`src/rtl/escalonador_cargas.sv`:
```
// Power-budget scheduler: grants up to MAX_ATIVAS zone loads in round-robin order,
// with grants spaced at least INTERVALO_PARTIDA cycles apart to limit inrush current.
module escalonador_cargas #(
    parameter int unsigned N_ZONAS           = 4,
    parameter int unsigned MAX_ATIVAS        = 2,
    parameter int unsigned INTERVALO_PARTIDA = 100
) (
    input  logic                             clk,
    input  logic                             rst,
    input  logic [N_ZONAS-1:0]               pedido,
    input  logic                             desligar_tudo,
    output logic [N_ZONAS-1:0]               concessao,
    output logic [N_ZONAS-1:0]               aguardando,
    output logic [$clog2(N_ZONAS+1)-1:0]     qtd_ativas,
    output logic                             ocupado
);
    localparam int unsigned QW = $clog2(N_ZONAS + 1);
    localparam int unsigned PW = $clog2(N_ZONAS);
    localparam int unsigned CW = $clog2(INTERVALO_PARTIDA) + 1;

    typedef enum logic [0:0] {
        LIVRE     = 1'b0,
        INTERVALO = 1'b1
    } estado_t;

    localparam logic [CW-1:0] RECARGA = CW'(INTERVALO_PARTIDA - 1);
    // With a 1-cycle interval the scheduler never leaves LIVRE, allowing back-to-back grants.
    localparam estado_t APOS_CONCESSAO = (INTERVALO_PARTIDA > 1) ? INTERVALO : LIVRE;

    estado_t             estado_q, estado_d;
    logic [CW-1:0]       contador_q, contador_d;
    logic [PW-1:0]       ponteiro_q, ponteiro_d;
    logic [N_ZONAS-1:0]  concessao_q, concessao_d;
    logic [QW-1:0]       qtd_q, qtd_d;
    logic                ocupado_q, ocupado_d;

    logic [N_ZONAS-1:0]  mantidos;
    logic [N_ZONAS-1:0]  candidatos;
    logic [QW-1:0]       ativos_mantidos;
    logic [PW-1:0]       idx;
    logic [PW-1:0]       vencedor;
    logic                achou;
    logic                pode_conceder;

    function automatic logic [QW-1:0] contar(input logic [N_ZONAS-1:0] v);
        logic [QW-1:0] s;
        s = '0;
        for (int i = 0; i < int'(N_ZONAS); i++) begin
            s = s + QW'(v[i]);
        end
        return s;
    endfunction

    // Next-state: releases, round-robin winner search, grant and inter-grant spacing.
    always_comb begin
        mantidos        = concessao_q & pedido;
        candidatos      = pedido & ~concessao_q;
        ativos_mantidos = contar(mantidos);
        achou           = 1'b0;
        vencedor        = '0;
        idx             = '0;
        estado_d        = estado_q;
        contador_d      = contador_q;
        ponteiro_d      = ponteiro_q;
        concessao_d     = mantidos;

        for (int unsigned k = 0; k < N_ZONAS; k++) begin
            idx = PW'((32'(ponteiro_q) + k) % N_ZONAS);
            if (!achou && candidatos[idx]) begin
                achou    = 1'b1;
                vencedor = idx;
            end
        end

        pode_conceder = (estado_q == LIVRE) && !desligar_tudo && achou
                        && (ativos_mantidos < QW'(MAX_ATIVAS));

        if (desligar_tudo) begin
            concessao_d = '0;
            contador_d  = RECARGA;
            estado_d    = APOS_CONCESSAO;
        end else if (pode_conceder) begin
            concessao_d[vencedor] = 1'b1;
            ponteiro_d  = (vencedor == PW'(N_ZONAS - 1)) ? '0 : vencedor + PW'(1);
            contador_d  = RECARGA;
            estado_d    = APOS_CONCESSAO;
        end else if (estado_q == INTERVALO) begin
            contador_d = (contador_q != '0) ? contador_q - CW'(1) : '0;
            if (contador_d == '0) begin
                estado_d = LIVRE;
            end
        end

        qtd_d     = contar(concessao_d);
        ocupado_d = (qtd_d == QW'(MAX_ATIVAS));
    end

    always_ff @(posedge clk) begin
        if (rst) begin
            estado_q    <= LIVRE;
            contador_q  <= '0;
            ponteiro_q  <= '0;
            concessao_q <= '0;
            qtd_q       <= '0;
            ocupado_q   <= 1'b0;
        end else begin
            estado_q    <= estado_d;
            contador_q  <= contador_d;
            ponteiro_q  <= ponteiro_d;
            concessao_q <= concessao_d;
            qtd_q       <= qtd_d;
            ocupado_q   <= ocupado_d;
        end
    end

    assign concessao  = concessao_q;
    assign aguardando = pedido & ~concessao_q;
    assign qtd_ativas = qtd_q;
    assign ocupado    = ocupado_q;

endmodule

```
`config.mk`:
```
export PLATFORM = asap7
export DESIGN_NAME = escalonador_cargas
export DESIGN_NICKNAME = d
export VERILOG_FILES = /design/src/rtl/escalonador_cargas.sv
export SDC_FILE = /design/constraint.sdc
export NUM_CORES = 1
export LEC_CHECK = 0
export ABC_AREA = 1
export BUFFER_PORTS_ARGS = -buffer_cell BUFx2_ASAP7_75t_R
export CAP_MARGIN = 10
export CORE_MARGIN = 1
export CORE_UTILIZATION = 45
export CORNER = BC
export DETAILED_ROUTE_END_ITERATION = 8
export GPL_TIMING_DRIVEN = 0
export HOLD_SLACK_MARGIN = 2.0
export PLACE_DENSITY_LB_ADDON = 0.1
export SLEW_MARGIN = 10
export SYNTH_ARGS = -nofsm -noshare
export SYNTH_HDL_FRONTEND = slang
export SYNTH_SLANG_ARGS = --single-unit
```
`constraint.sdc`:
```
# times in ps, capacitances in fF
create_clock -name clk -period 1000 [get_ports clk]
set_input_delay 200 -clock clk [delete_from_list [all_inputs] [get_ports clk]]
set_output_delay 200 -clock clk [all_outputs]
set_load 2 [all_outputs]
```
## Word level (Yosys, flattened, before mapping)

Cells that the tools add are included.

- Flip-flop bits (word level): 19
- Output and inout bits: 12
- ROM bits: 0
- Bits of input ports: 7
- Bits in writable memories: 0
- Latch bits: 0
- Memories kept: 0

- Equality and inequality tests: 2
- Bitwise logic cells: 6
- Magnitude comparators: 7
- Divide/modulo/power cells: 0
- Reductions and logical operators: 16
- Mux-type cells: 29
- Add/sub/neg operators: 11
- Shifts and indexed selects: 0
- Multipliers: 0

Operators with widths:

| operator | count |
|---|---|
| $mux 7 | 3 |
| $lt 2x3->1 const B | 5 |
| $mux 1 | 13 |
| $mux 2 | 5 |
| $and 4x4->4 | 2 |
| $bmux 1 s2 | 4 |
| $logic_not 8->1 | 1 |
| $mux 4 | 2 |
| $mux 8 | 1 |
| $reduce_bool 8->1 | 1 |
| $sub 8x1->8 const B | 1 |
| $logic_and 1x1->1 | 7 |
| $add 2x1->3 | 2 |
| $add 3x1->3 | 2 |
| $add 1x1->2 | 2 |
| $add 2x1->2 const B | 2 |
| $add 2x2->2 const B | 2 |
| $logic_not 1->1 | 4 |
| $not 4->4 | 1 |
| $or 4x4->4 | 1 |
| $eq 3x2->1 const B | 1 |
| $lt 3x2->1 const B | 1 |
| $reduce_bool 3->1 | 1 |
| $reduce_or 3->1 | 1 |
| other kinds (5) | 6 |

## Logic depth before layout (Yosys ltp)

Gate-level depths: netlist (run 1).

- Depth after elaboration: 25
- Depth in mapped cells: 18
- Gate-level depth less buffers: 17

## Worst setup path before layout (run 1)

No wires, ideal clock.

- Path kind: input to register
- Start point: input port pedido[3]
- End point: register qtd_q[1] (netlist: qtd_ativas[1])
- Path slack: 528.9 ps
- Arrival: 456.0 ps
- Buffers on the path: 0
- Stages: 16
- Cell sequence: AOI21x1 NOR2x1 NOR2x2 INVx2 NAND2x1 AND2x2 INVx1 NAND2x1 NOR2x1 AND2x2 OA21x2 FAx1 INVx1 NAND3x1 OAI21x1 NOR2x1

- Cells in the longest elaborated chain, start to end: 23
- Elaborated cells between the ends (all ways): 39

RTL lines:

| item | line | source |
|---|---|---|
| start, declared | 10 | `input logic [N_ZONAS-1:0] pedido,` |
| $and 4x4->4 | 57 | `candidatos = pedido & ~concessao_q;` |
| $bmux 1 s2 | 69 | `if (!achou && candidatos[idx]) begin` |
| $mux 1 (implied by the code) | 69 |  |
| $mux 1 | 69 |  |
| $logic_not 1->1 | 69 |  |
| $logic_and 1x1->1 | 69 |  |
| $mux 1 | 69 |  |
| $logic_not 1->1 | 69 |  |
| [... 8 more ...] | n/a |  |
| $demux 1 s2 | 83 | `concessao_d[vencedor] = 1'b1;` |
| $or 4x4->4 (no line) | n/a |  |
| $mux 4 (*) | 82 | `end else if (pode_conceder) begin` |
| $mux 4 (*) | 78 | `if (desligar_tudo) begin` |
| net concessao_d[1] | 33 | `logic [N_ZONAS-1:0] concessao_q, concessao_d;` |
| $add 1x1->2 (*) | 49 | `s = s + QW'(v[i]);` |
| $add 2x1->3 (*) | 49 |  |
| $add 3x1->3 (*) | 49 |  |
| end signal, assigned | 111 | `qtd_q <= qtd_d;` |
| end, declared | 34 | `logic [QW-1:0] qtd_q, qtd_d;` |

The timed path passes the listed nets; every way through them passes the cells marked *. The select of a mux whose other input is x is not followed.
A chain may end at the register's enable or synchronous reset.

## Worst setup path after layout (run 1)

- Start point: input port pedido[3]
- End point: register ocupado_q (netlist: ocupado)

- Cells in the longest elaborated chain, start to end: 24
- Elaborated cells between the ends (all ways): 40

RTL lines:

| item | line | source |
|---|---|---|
| $and 4x4->4 | 57 |  |
| $bmux 1 s2 | 69 |  |
| $mux 1 (implied by the code) | 69 |  |
| $mux 1 | 69 |  |
| $logic_not 1->1 | 69 |  |
| $logic_and 1x1->1 | 69 |  |
| $mux 1 | 69 |  |
| $logic_not 1->1 | 69 |  |
| [... 9 more ...] | n/a |  |
| $or 4x4->4 (no line) | n/a |  |
| $mux 4 (*) | 82 |  |
| $mux 4 (*) | 78 |  |
| net concessao_d[1] | 33 |  |
| $add 1x1->2 (*) | 49 |  |
| $add 2x1->3 (*) | 49 |  |
| $add 3x1->3 (*) | 49 |  |
| $eq 3x2->1 (*) | 95 | `ocupado_d = (qtd_d == QW'(MAX_ATIVAS));` |
| end signal, assigned | 112 | `ocupado_q <= ocupado_d;` |
| end, declared | 35 | `logic ocupado_q, ocupado_d;` |

Marks and branches as above.

==> metrics.sh, run 1 <==
PEAKVDDDROP_mV=0.652
SYNTH_SIMPLE_GATE_AREA_SHARE_PCT=30.9
DIODES=0
ADDER_AND_MAJORITY_CELL_FRACTION_OF_THE_SYNTHESIZED_AREA_PCT=0.954
POST-CTS-SETUP-BUFFER-COUNT=0
SETUP_REPAIR_AFTER_GLOBAL_ROUTING_MISSED_ITS_MARGIN='no'
MAX_FREQ_MHz=2130
CLOCK_TREE_FROM_TRITONCTS='built'
HOLD_PATH_CLASS='reg2reg'
WIDTH_OF_THE_DIE_MICRONS=8.90
DRT_FIRST_ITER_VIOLATIONS=15
MINIMUM_PERIOD_IMPLIED_BY_THE_FINAL_WORST_SETUP_SLACK_PS=468
GLOBAL_ROUTE_WIRE_LENGTH_BEFORE_REPAIR_MICRONS=603
FINAL-MAX-SLEW-VIOLATION-COUNT=0
CRITICAL_PATH_PEAK_FANOUT=4
HOLDPATHEND='contador_q[6]'
TIMING.MAX_SLEW.REL_SLACK_PCT=75.1
CELL_INTERNAL_PWR_W=0.0000612
POWER.NET_SWITCHING_W=0.0000384
POWERDENSITY_mW_PER_MM2=4060
SETUP.WORST_PATH.END_CLASS='flop'
CLOCKROOTBUFFER='BUFx2'
TIMING.FINAL.CRIT_SHARE_PCT=46.8
FIN_WORST_HOLD_SLACK_PS=53.5
ROUTE.FINAL.WIRE_LENGTH_MICRONS=351
GROUTE.USAGE.OVERALL_PCT=5.89
TRITONCTS.NUM_BUFFERS=3
DIE_H_MICRONS=8.90
COMPOUND_GATE_FRACTION_OF_SYNTH_AREA_PCT=26.4
TIMING.REG2REG.WORST_PATH_DEPTH=16
DETAILEDPLACEMENTHPWL_MICRONS=298
SYNTH_CELL_TYPE_COUNT=29
INSERTION_DELAY_PS=35
CTS_HTREE_LEVELS=1
POST-ROUTE-DRC-COUNT=0
P_LEAK_nW=15.0
CTS_HOLD_BUF=0
TIMING.FINAL.SETUP_VIOLATIONS=0
MAXCAPVIOLCOUNT=0
CLKSLEWWORSTSETUPHOLDPATHS_PS=24
SYNTH.YOSYS.WARNINGS=1
CRITPATHREQUIREDTIME_PS=1025
SYNTH_LARGEST_AREA_CELL='DFFHQNx1'
FINAL_NET_COUNT=220
DIEAREA_SQ_UM=79.1
NETLIST_INSTANCES=190
POWER_FRAC_COMB_PCT=45.3
INITIAL_CORE_UTIL_PCT=46.2
SWSHARE_PCT=38.5
FINAL-SEQ-AREA_SQ_UM=5.54
WIRELENGTH_M2_MICRONS=131
WORST-ENDPOINT-ARRIVAL_PS=493
WL_M4_MICRONS=25
FIRST_PASS_DETAILED_ROUTE_ITERATION_TOTAL=2
FIRST_GLOBAL_VIAS=1470
FINALSETUPTNS_PS=0
REGTOREGSTARTPOINT='ponteiro_q[0]'
FINALHOLDVIOLATIONS=0
SEQUENTIALPOWERSHARE_PCT=34.3
STARTPOINT_TYPE='input pin'
SYNTH_SEQ_CELLS=19
SYNTH_COMB_AREA_LEADER='simple AND/OR/NAND/NOR gates'
CRITICAL_PATH_CLASS='in2reg'
PLACE.PORT_BUFFERS=17
POWER_FRAC_CLOCK_PCT=20.4
CTSRESIZECOUNT=0
YOSYS.AREA_SHARE.XOR_XNOR_PCT=4.63
MAXIMUM_NUMBER_OF_PINS_ON_ONE_NET_BEFORE_GLOBAL_ROUTE_REPAIR=12
SETUP.REG_TO_REG.WORST_SLACK_PS=638
IO_PINS=19
FILLCELLCOUNT=275
SYNTHESIS.NETS=198
DR_TOTAL_VIAS=1456
SYN_AREA_SQ_UM=21.4
OUTCOME='finished clean'
FINAL_LAYOUT_SIZE_SUFFIX_GT1_SHARE_PCT=31.3
OVERFLOW=0
DRT.ANTENNA.VIOLATING_NETS=0
WL_PER_CELL_MICRONS=1.34
CTS.PATH.MAX_BUFFERS=2
VIAS_PER_CELL=5.58
WORST_CLOCK_SKEW_PS=3.46
TIMING_WORST_SLEW_PIN_VALUE_PS=79.7
M3ROUTEDLENGTH_MICRONS=186
PLACEMENTROWS=25
SYNTHTOLAYOUTAREAGROWTH_PCT=14.7
FINAL_ESTIMATED_ROUTING_CONGESTION_IN_GLOBAL_PLACEMENT=0.522
HOLD_PATH_STARTPOINT='contador_q[6]'
CRITICAL_PATH.REG2REG.ENDPOINT='ocupado'
CLOCK-SINKS=19
AREA_OF_THE_CORE_REGION_SQ_UM=46.3
HOLD_PATH_DEPTH=2
MULTIINPUTGATEAREA_SQ_UM=13.5
SYNTH_TOP_AREA_SHARE_PCT=25.9
SEQUENTIAL_FRACTION_OF_THE_SYNTHESIS_AREA_PCT=25.9
MEAN_INSTANCE_SIZE_IN_THE_SYNTHESIZED_NETLIST_SQ_UM=0.113
SYNTH_TOP_CELLS_BY_AREA='DFFHQNx1, NAND2x1, NOR2x1, AOI21x1, INVx1'
==> power groups by stage <==
stage | Clock (W) | Sequential (W) | Combinational [W]
floorplan | 0 | 0.0000350 | 0.0000401
global placement | 0 | 0.0000353 | 0.0000447
detailed placement | 0 | 0.0000353 | 0.0000452
CTS | 0.0000206 | 0.0000342 | 0.0000453
global route | 0.0000215 | 0.0000343 | 0.0000473
finish | 0.0000203 | 0.0000341 | 0.0000451
==> flip-flops by register name (all words and copies together), names as in the netlist <==
signal      count
concessao       4
estado_q        1
ocupado         1
qtd_ativas      3
ponteiro_q      2
contador_q      8
==> synthesized netlist by cell type <==
| cell | count |
|---|---|
| AND2x2 | 12 |
| AND2x4 | 1 |
| AND3x1 | 6 |
| AND4x1 | 1 |
| AO21x1 | 1 |
| AO22x1 | 1 |
| AOI211x1 | 3 |
| AOI21x1 | 16 |
| AOI22x1 | 1 |
| BUFx12f | 1 |
| BUFx2 | 6 |
| DFFHQNx1 | 19 |
| FAx1 | 1 |
| INVx1 | 35 |
| INVx2 | 3 |
| NAND2x1 | 23 |
| NAND2x2 | 2 |
| NAND3x1 | 1 |
| NOR2x1 | 22 |
| NOR2x2 | 1 |
| NOR3x1 | 1 |
| OA211x2 | 5 |
| OA21x2 | 10 |
| OAI21x1 | 11 |
| OR4x1 | 1 |
| XNOR2x1 | 1 |
| XNOR2x2 | 3 |
| XOR2x1 | 1 |
| XOR2x2 | 1 |
==> critical path, cell delays in order <==
cell,delay (ps)
BUFx2,16
AOI21x1,13
NOR2x1,20
NOR2x2,14
INVx2,9
NOR2x1,10
NOR2x1,18
INVx1,17
NOR2x1,15
AND2x2,19
OA21x2,21
FAx1,63
INVx1,16
NAND3x1,17
OAI21x1,13
NOR3x1,10
==> layout by cell type, fill, tap and decap left out, types with 2 or more instances in the layout <==
cell type  instances
INVx2              3
BUFx2             26
NOR2x1            22
AOI21x1           16
OAI21x1           11
AOI211x1           3
NAND2x1           23
OA21x2            10
AND3x1             6
OA211x2            5
AND2x2            12
DFFHQNx1          19
NAND2x2            2
INVx1             35
XNOR2x2            3
==> worst max path at each step <==
stage                         start             to  slack [ps]  cells after the start
after floorplan           pedido[3]  qtd_ativas[1]         529                     16
after detailed placement  pedido[3]        ocupado         492                     16
after CTS                 pedido[3]        ocupado         531                     16
after global placement    pedido[3]  qtd_ativas[1]         494                     16
after global routing      pedido[3]        ocupado         518                     17
final                     pedido[3]        ocupado         532                     16
==> logic make-up (layout without fill, tap and decap cells) <==
kind of cell	after synthesis	after routing
adder cells (fa/ha/maj)	1	1
XOR/XNOR	6	6
AND/OR/NAND/NOR	71	71
flip-flops	19	19
AO/OA/AOI/OAI	48	48
buffers and inverters	45	66
==> metal layers <==
layer  vias up  GRT usage [%]  share of wire, %
M1         630              -                 -
M2         762           11.6                37
M3          52           13.3                53
M4          12           2.01               7.1
M5           0           1.38               2.0
M6           0              0                 0
M7           -              0                 0
==> stage by stage <==
step | total power, W | utilization (%) | std cells | worst slack, ps | instance area [sq um]
2_1_floorplan | 0.0000751 | - | 190 | 529 | 21.4
3_3_place_gp | 0.0000800 | 52.1 | 257 | 494 | 24.1
3_5_place_dp | 0.0000805 | 52.1 | 257 | 492 | 24.1
4_1_cts | 0.000100 | 53.0 | 261 | 531 | 24.6
5_1_grt | 0.000103 | 53.0 | 261 | 518 | 24.6
6_report | 0.0000996 | 53.0 | 261 | 532 | 24.6
==> cell type report <==
cell class,instances,share of cell area [%]
buffer,7,2.85
sequential,19,22.6
inverter,38,6.95
tap,50,5.94
clock buffer,4,1.84
multi-input combinational,126,54.8
timing repair buffer,17,5.05
No activity file was read; power rests on OpenSTA's default activity.
==> inputs of run 2 (changes only) <==
--- a/config.mk
+++ b/config.mk
@@ -5,7 +5,7 @@
 export SDC_FILE = /design/constraint.sdc
 export NUM_CORES = 1
 export LEC_CHECK = 0
-export ABC_AREA = 1
+export ABC_AREA = 0
 export BUFFER_PORTS_ARGS = -buffer_cell BUFx2_ASAP7_75t_R
 export CAP_MARGIN = 10
 export CORE_MARGIN = 1
==> constraint.sdc (replaced) <==
# times in ps, capacitances in fF
create_clock -name clk -period 451 [get_ports clk]
set_input_delay 90.2 -clock clk [delete_from_list [all_inputs] [get_ports clk]]
set_output_delay 90.2 -clock clk [all_outputs]
set_load 2 [all_outputs]
==> run 2 against run 1 <==
Effect of this change: critical path depth is 5 lower; cell count is 22% lower; sequential share of layout area is 4.7 points higher; design area is 17% lower; total power is 55% higher; critical path type unchanged; critical endpoint unchanged; largest power group is now registers.
==> metrics.sh, run 2 <==
DIE_H_MICRONS=8.20  # -7.8%
CRITICAL_PATH_PEAK_FANOUT=6  # +2
CRITPATHREQUIREDTIME_PS=478  # -547 ps
SYNTH_TOP_AREA_SHARE_PCT=32.0  # +6.1 points
POWER_FRAC_COMB_PCT=24.7  # -21 points
CTSRESIZECOUNT=0  # unchanged
SYNTHTOLAYOUTAREAGROWTH_PCT=17.2
DETAILEDPLACEMENTHPWL_MICRONS=226  # -24%
WORST-ENDPOINT-ARRIVAL_PS=348  # -146 ps
SYNTH_COMB_AREA_LEADER='simple AND/OR/NAND/NOR gates'
TIMING_WORST_SLEW_PIN_VALUE_PS=49.2  # -30.5 ps
OVERFLOW=0  # unchanged
CLOCK_TREE_FROM_TRITONCTS='built'
AREA_OF_THE_CORE_REGION_SQ_UM=36.6  # -21%
POWERDENSITY_mW_PER_MM2=7620  # +88%
PLACE.PORT_BUFFERS=17  # unchanged
POSTSYNTH.TOPFLOPCELL='DFFHQNx1'
TIMING.MAX_SLEW.REL_SLACK_PCT=84.6  # +9.5 points
HOLD_PATH_CLASS='reg2reg'
DRT.ANTENNA.VIOLATING_NETS=0  # unchanged
HOLD_PATH_DEPTH=2  # unchanged
CLOCKROOTBUFFER='BUFx2'
REGTOREGSTARTPOINT='concessao[3]'
COMPOUND_GATE_FRACTION_OF_SYNTH_AREA_PCT=24.2  # -2.2 points
MINIMUM_PERIOD_IMPLIED_BY_THE_FINAL_WORST_SETUP_SLACK_PS=321
PLACEMENTROWS=22  # -12%
GROUTE.USAGE.OVERALL_PCT=5.54  # -0.35 points
SEQUENTIALPOWERSHARE_PCT=45.8  # +12 points
SYN_AREA_SQ_UM=17.3  # -19%
TIMING.FINAL.CRIT_SHARE_PCT=71.1
POWER_FRAC_CLOCK_PCT=29.5  # +9.1 points
SETUP.WORST_PATH.END_CLASS='flop'
SYNTH.TOP_CELLS.BY_COUNT='DFFHQNx1, INVx1, NAND2x1, NOR2x1, AND3x1'
P_LEAK_nW=12.4  # -18%
CELL_INTERNAL_PWR_W=0.000109  # +78%
HOLDPATHEND='contador_q[6]'
DR_TOTAL_VIAS=1247  # -14%
CTS_HOLD_BUF=0  # unchanged
MAXCAPVIOLCOUNT=0  # unchanged
DIEAREA_SQ_UM=67.3  # -15%
FINAL_LAYOUT_SIZE_SUFFIX_GT1_SHARE_PCT=39.4  # +8.1 points
SYNTHESIS.NETS=147  # -26%
SYNTH_TOP_CELLS_BY_AREA='DFFHQNx1, NAND2x1, NOR2x1, OA21x2, AND3x1'
MAX_FREQ_MHz=3120
FINAL_ESTIMATED_ROUTING_CONGESTION_IN_GLOBAL_PLACEMENT=0.488  # -6.6%
SYNTH_SEQ_CELLS=19  # unchanged
LAYOUT_COMMONEST_CELL='BUFx2'
FIRST_PASS_DETAILED_ROUTE_ITERATION_TOTAL=2  # unchanged
POST-CTS-SETUP-BUFFER-COUNT=0  # unchanged
YOSYS.AREA_SHARE.XOR_XNOR_PCT=1.85  # -2.8 points
MOSTFREQUENTLAYOUTCELLS='BUFx2, DFFHQNx1, INVx1'
FIRST_GLOBAL_VIAS=1170  # -20%
CTS_HTREE_LEVELS=1  # unchanged
CRITICAL_PATH.REG2REG.ENDPOINT='ocupado'
IO_PINS=19  # unchanged
SETUP.REG_TO_REG.WORST_SLACK_PS=142  # -496 ps
INSERTION_DELAY_PS=35  # about the same
TRITONCTS.NUM_BUFFERS=3  # unchanged
POWER.NET_SWITCHING_W=0.0000459  # +20%
SYNTH_LARGEST_AREA_CELL='DFFHQNx1'
FINAL_NET_COUNT=169  # -23%
SYNTH_SIMPLE_GATE_AREA_SHARE_PCT=32.9  # +2.0 points
FLIP_FLOP_COUNT_OF_THE_LARGEST_REGISTER_ALL_COPIES_AND_WORDS_ADDED=8  # unchanged
SYNTH.YOSYS.WARNINGS=1  # unchanged
POST-SYNTH-TOP-COUNT-CELL='DFFHQNx1'
TIMING.REG2REG.WORST_PATH_DEPTH=11  # -5
MEAN_INSTANCE_SIZE_IN_THE_SYNTHESIZED_NETLIST_SQ_UM=0.125  # +11%
FINAL-MAX-SLEW-VIOLATION-COUNT=0  # unchanged
DRT_FIRST_ITER_VIOLATIONS=11  # -4
PRE_CTS_WS_PS=89.5  # -402 ps
WORST_CLOCK_SKEW_PS=3.16  # -0.306 ps
CTS.PATH.MAX_BUFFERS=2  # unchanged
GLOBAL_ROUTE_WIRE_LENGTH_BEFORE_REPAIR_MICRONS=478  # -21%
HOLD_PATH_STARTPOINT='contador_q[6]'
WL_PER_CELL_MICRONS=1.40  # +3.9%
ADDER_AND_MAJORITY_CELL_FRACTION_OF_THE_SYNTHESIZED_AREA_PCT=1.18  # +0.22 points
POST-ROUTE-DRC-COUNT=0  # unchanged
NETLIST_INSTANCES=139  # -27%
SYNTH_CELL_TYPE_COUNT=35  # +21%
FINALCOREUTILIZATION_PCT=55.5  # +2.5 points
STARTPOINT_TYPE='input pin'
PEAKVDDDROP_mV=2.09  # +220%
INITIAL_CORE_UTIL_PCT=47.4  # +1.1 points
SETUP_REPAIR_AFTER_GLOBAL_ROUTING_MISSED_ITS_MARGIN='no'
DIODES=0  # unchanged
SEQUENTIAL_FRACTION_OF_THE_SYNTHESIS_AREA_PCT=32.0  # +6.1 points
WIDTH_OF_THE_DIE_MICRONS=8.20  # -7.8%
CRITICAL_PATH_CLASS='in2reg'
FINALHOLDVIOLATIONS=0  # unchanged
CLOCK-SINKS=19  # unchanged
SYNTH-ASYNC-RESET-RATIO_PCT=0  # unchanged
FINALSETUPTNS_PS=0  # unchanged
OUTCOME='finished clean'
MAXIMUM_NUMBER_OF_PINS_ON_ONE_NET_BEFORE_GLOBAL_ROUTE_REPAIR=12  # unchanged
REGISTERS.TOP_BY_FF_COUNT='contador_q'
ROUTE.FINAL.WIRE_LENGTH_MICRONS=285  # -19%
SETUP_SLACK_PS=130  # -401 ps
TIMING.FINAL.SETUP_VIOLATIONS=0  # unchanged
CLKSLEWWORSTSETUPHOLDPATHS_PS=27  # +3 ps
VIAS_PER_CELL=6.11  # +9.6%
SWSHARE_PCT=29.7  # -8.8 points
-- run 2: cell count changes in the layout (fill, tap and decap cells not counted), moves of 3 or more --
| cell | change |
|---|---|
| INVx1 | -18 |
| NOR2x1 | -12 |
| AOI21x1 | -10 |
| NAND2x1 | -10 |
| OAI21x1 | -9 |
| AND2x2 | -8 |
| OR3x1 | +4 |
| AND3x1 | +3 |
| BUFx2 | -3 |
| OR2x2 | +3 |
-- run 2: worst max path at each step --
| stage | to | slack, ps | from |
|---|---|---|---|
| 2_1_floorplan | ocupado | 114 | desligar_tudo |
| 3_3_place_gp | ocupado | 92 | pedido[3] |
| 3_5_place_dp | ocupado | 90 | pedido[3] |
| 4_1_cts | ocupado | 131 | pedido[3] |
| 5_1_grt | ocupado | 121 | pedido[3] |
| 6_report | ocupado | 130 | pedido[3] |
-- run 2: metal layers --
layer / vias to the layer above / track usage, % / routed length [microns]
M5: 0 / 2.51 / 16
M1: 515 / - / -
M3: 52 / 11.2 / 142
M7: - / 0 / 0
M2: 659 / 11.7 / 109
M4: 21 / 1.72 / 18
M6: 0 / 0 / 0
-- run 2: power groups by stage --
stage / clock (W) / combinational (W) / sequential [W]
after floorplan: 0 / 0.0000324 / 0.0000728
after global placement: 0 / 0.0000379 / 0.0000732
after detailed placement: 0 / 0.0000382 / 0.0000732
after CTS: 0.0000461 / 0.0000383 / 0.0000708
after global routing: 0.0000479 / 0.0000398 / 0.0000711
final: 0.0000456 / 0.0000382 / 0.0000708
-- run 2: kinds of logic (layout without fill, tap and decap cells) --
group,count (synthesis),in the layout
and+or+nand+nor,58,58
AOI/OAI and AO/OA,33,33
buffers and inverters,26,47
DFF,19,19
xor gates and xnor gates,2,2
adders and majority gates,1,1
-- run 2: cell type report --
cell class              instances  area [sq um]
fillers                       195          16.3
multi-input cells              94          10.4
flip-flops and latches         19          5.54
well taps                      44          1.28
repair buffers                 17          1.24
inverters                      23          1.15
clock buffers                   4         0.452
plain buffers                   3         0.219
-- run 2: critical path: stages --
cell and delay, ps:
BUFx2 16, AND4x1 23, OR3x1 20, AOI211x1 28, NAND2x1 20, OA21x2 22
NOR2x1 12, FAx1 45, BUFx2 24, OR4x2 35, NAND2x1 11
-- run 2: through the flow --
stage / cell area, sq um / hold slack [ps] / instances / power (W)
6_report: 20.3 / 55.5 / 204 / 0.000155
5_1_grt: 20.3 / 57.2 / 204 / 0.000159
4_1_cts: 20.3 / 55.5 / 204 / 0.000155
3_5_place_dp: 19.8 / 54.5 / 200 / 0.000111
3_3_place_gp: 19.8 / 54.6 / 200 / 0.000111
2_1_floorplan: 17.3 / 52.7 / 139 / 0.000105
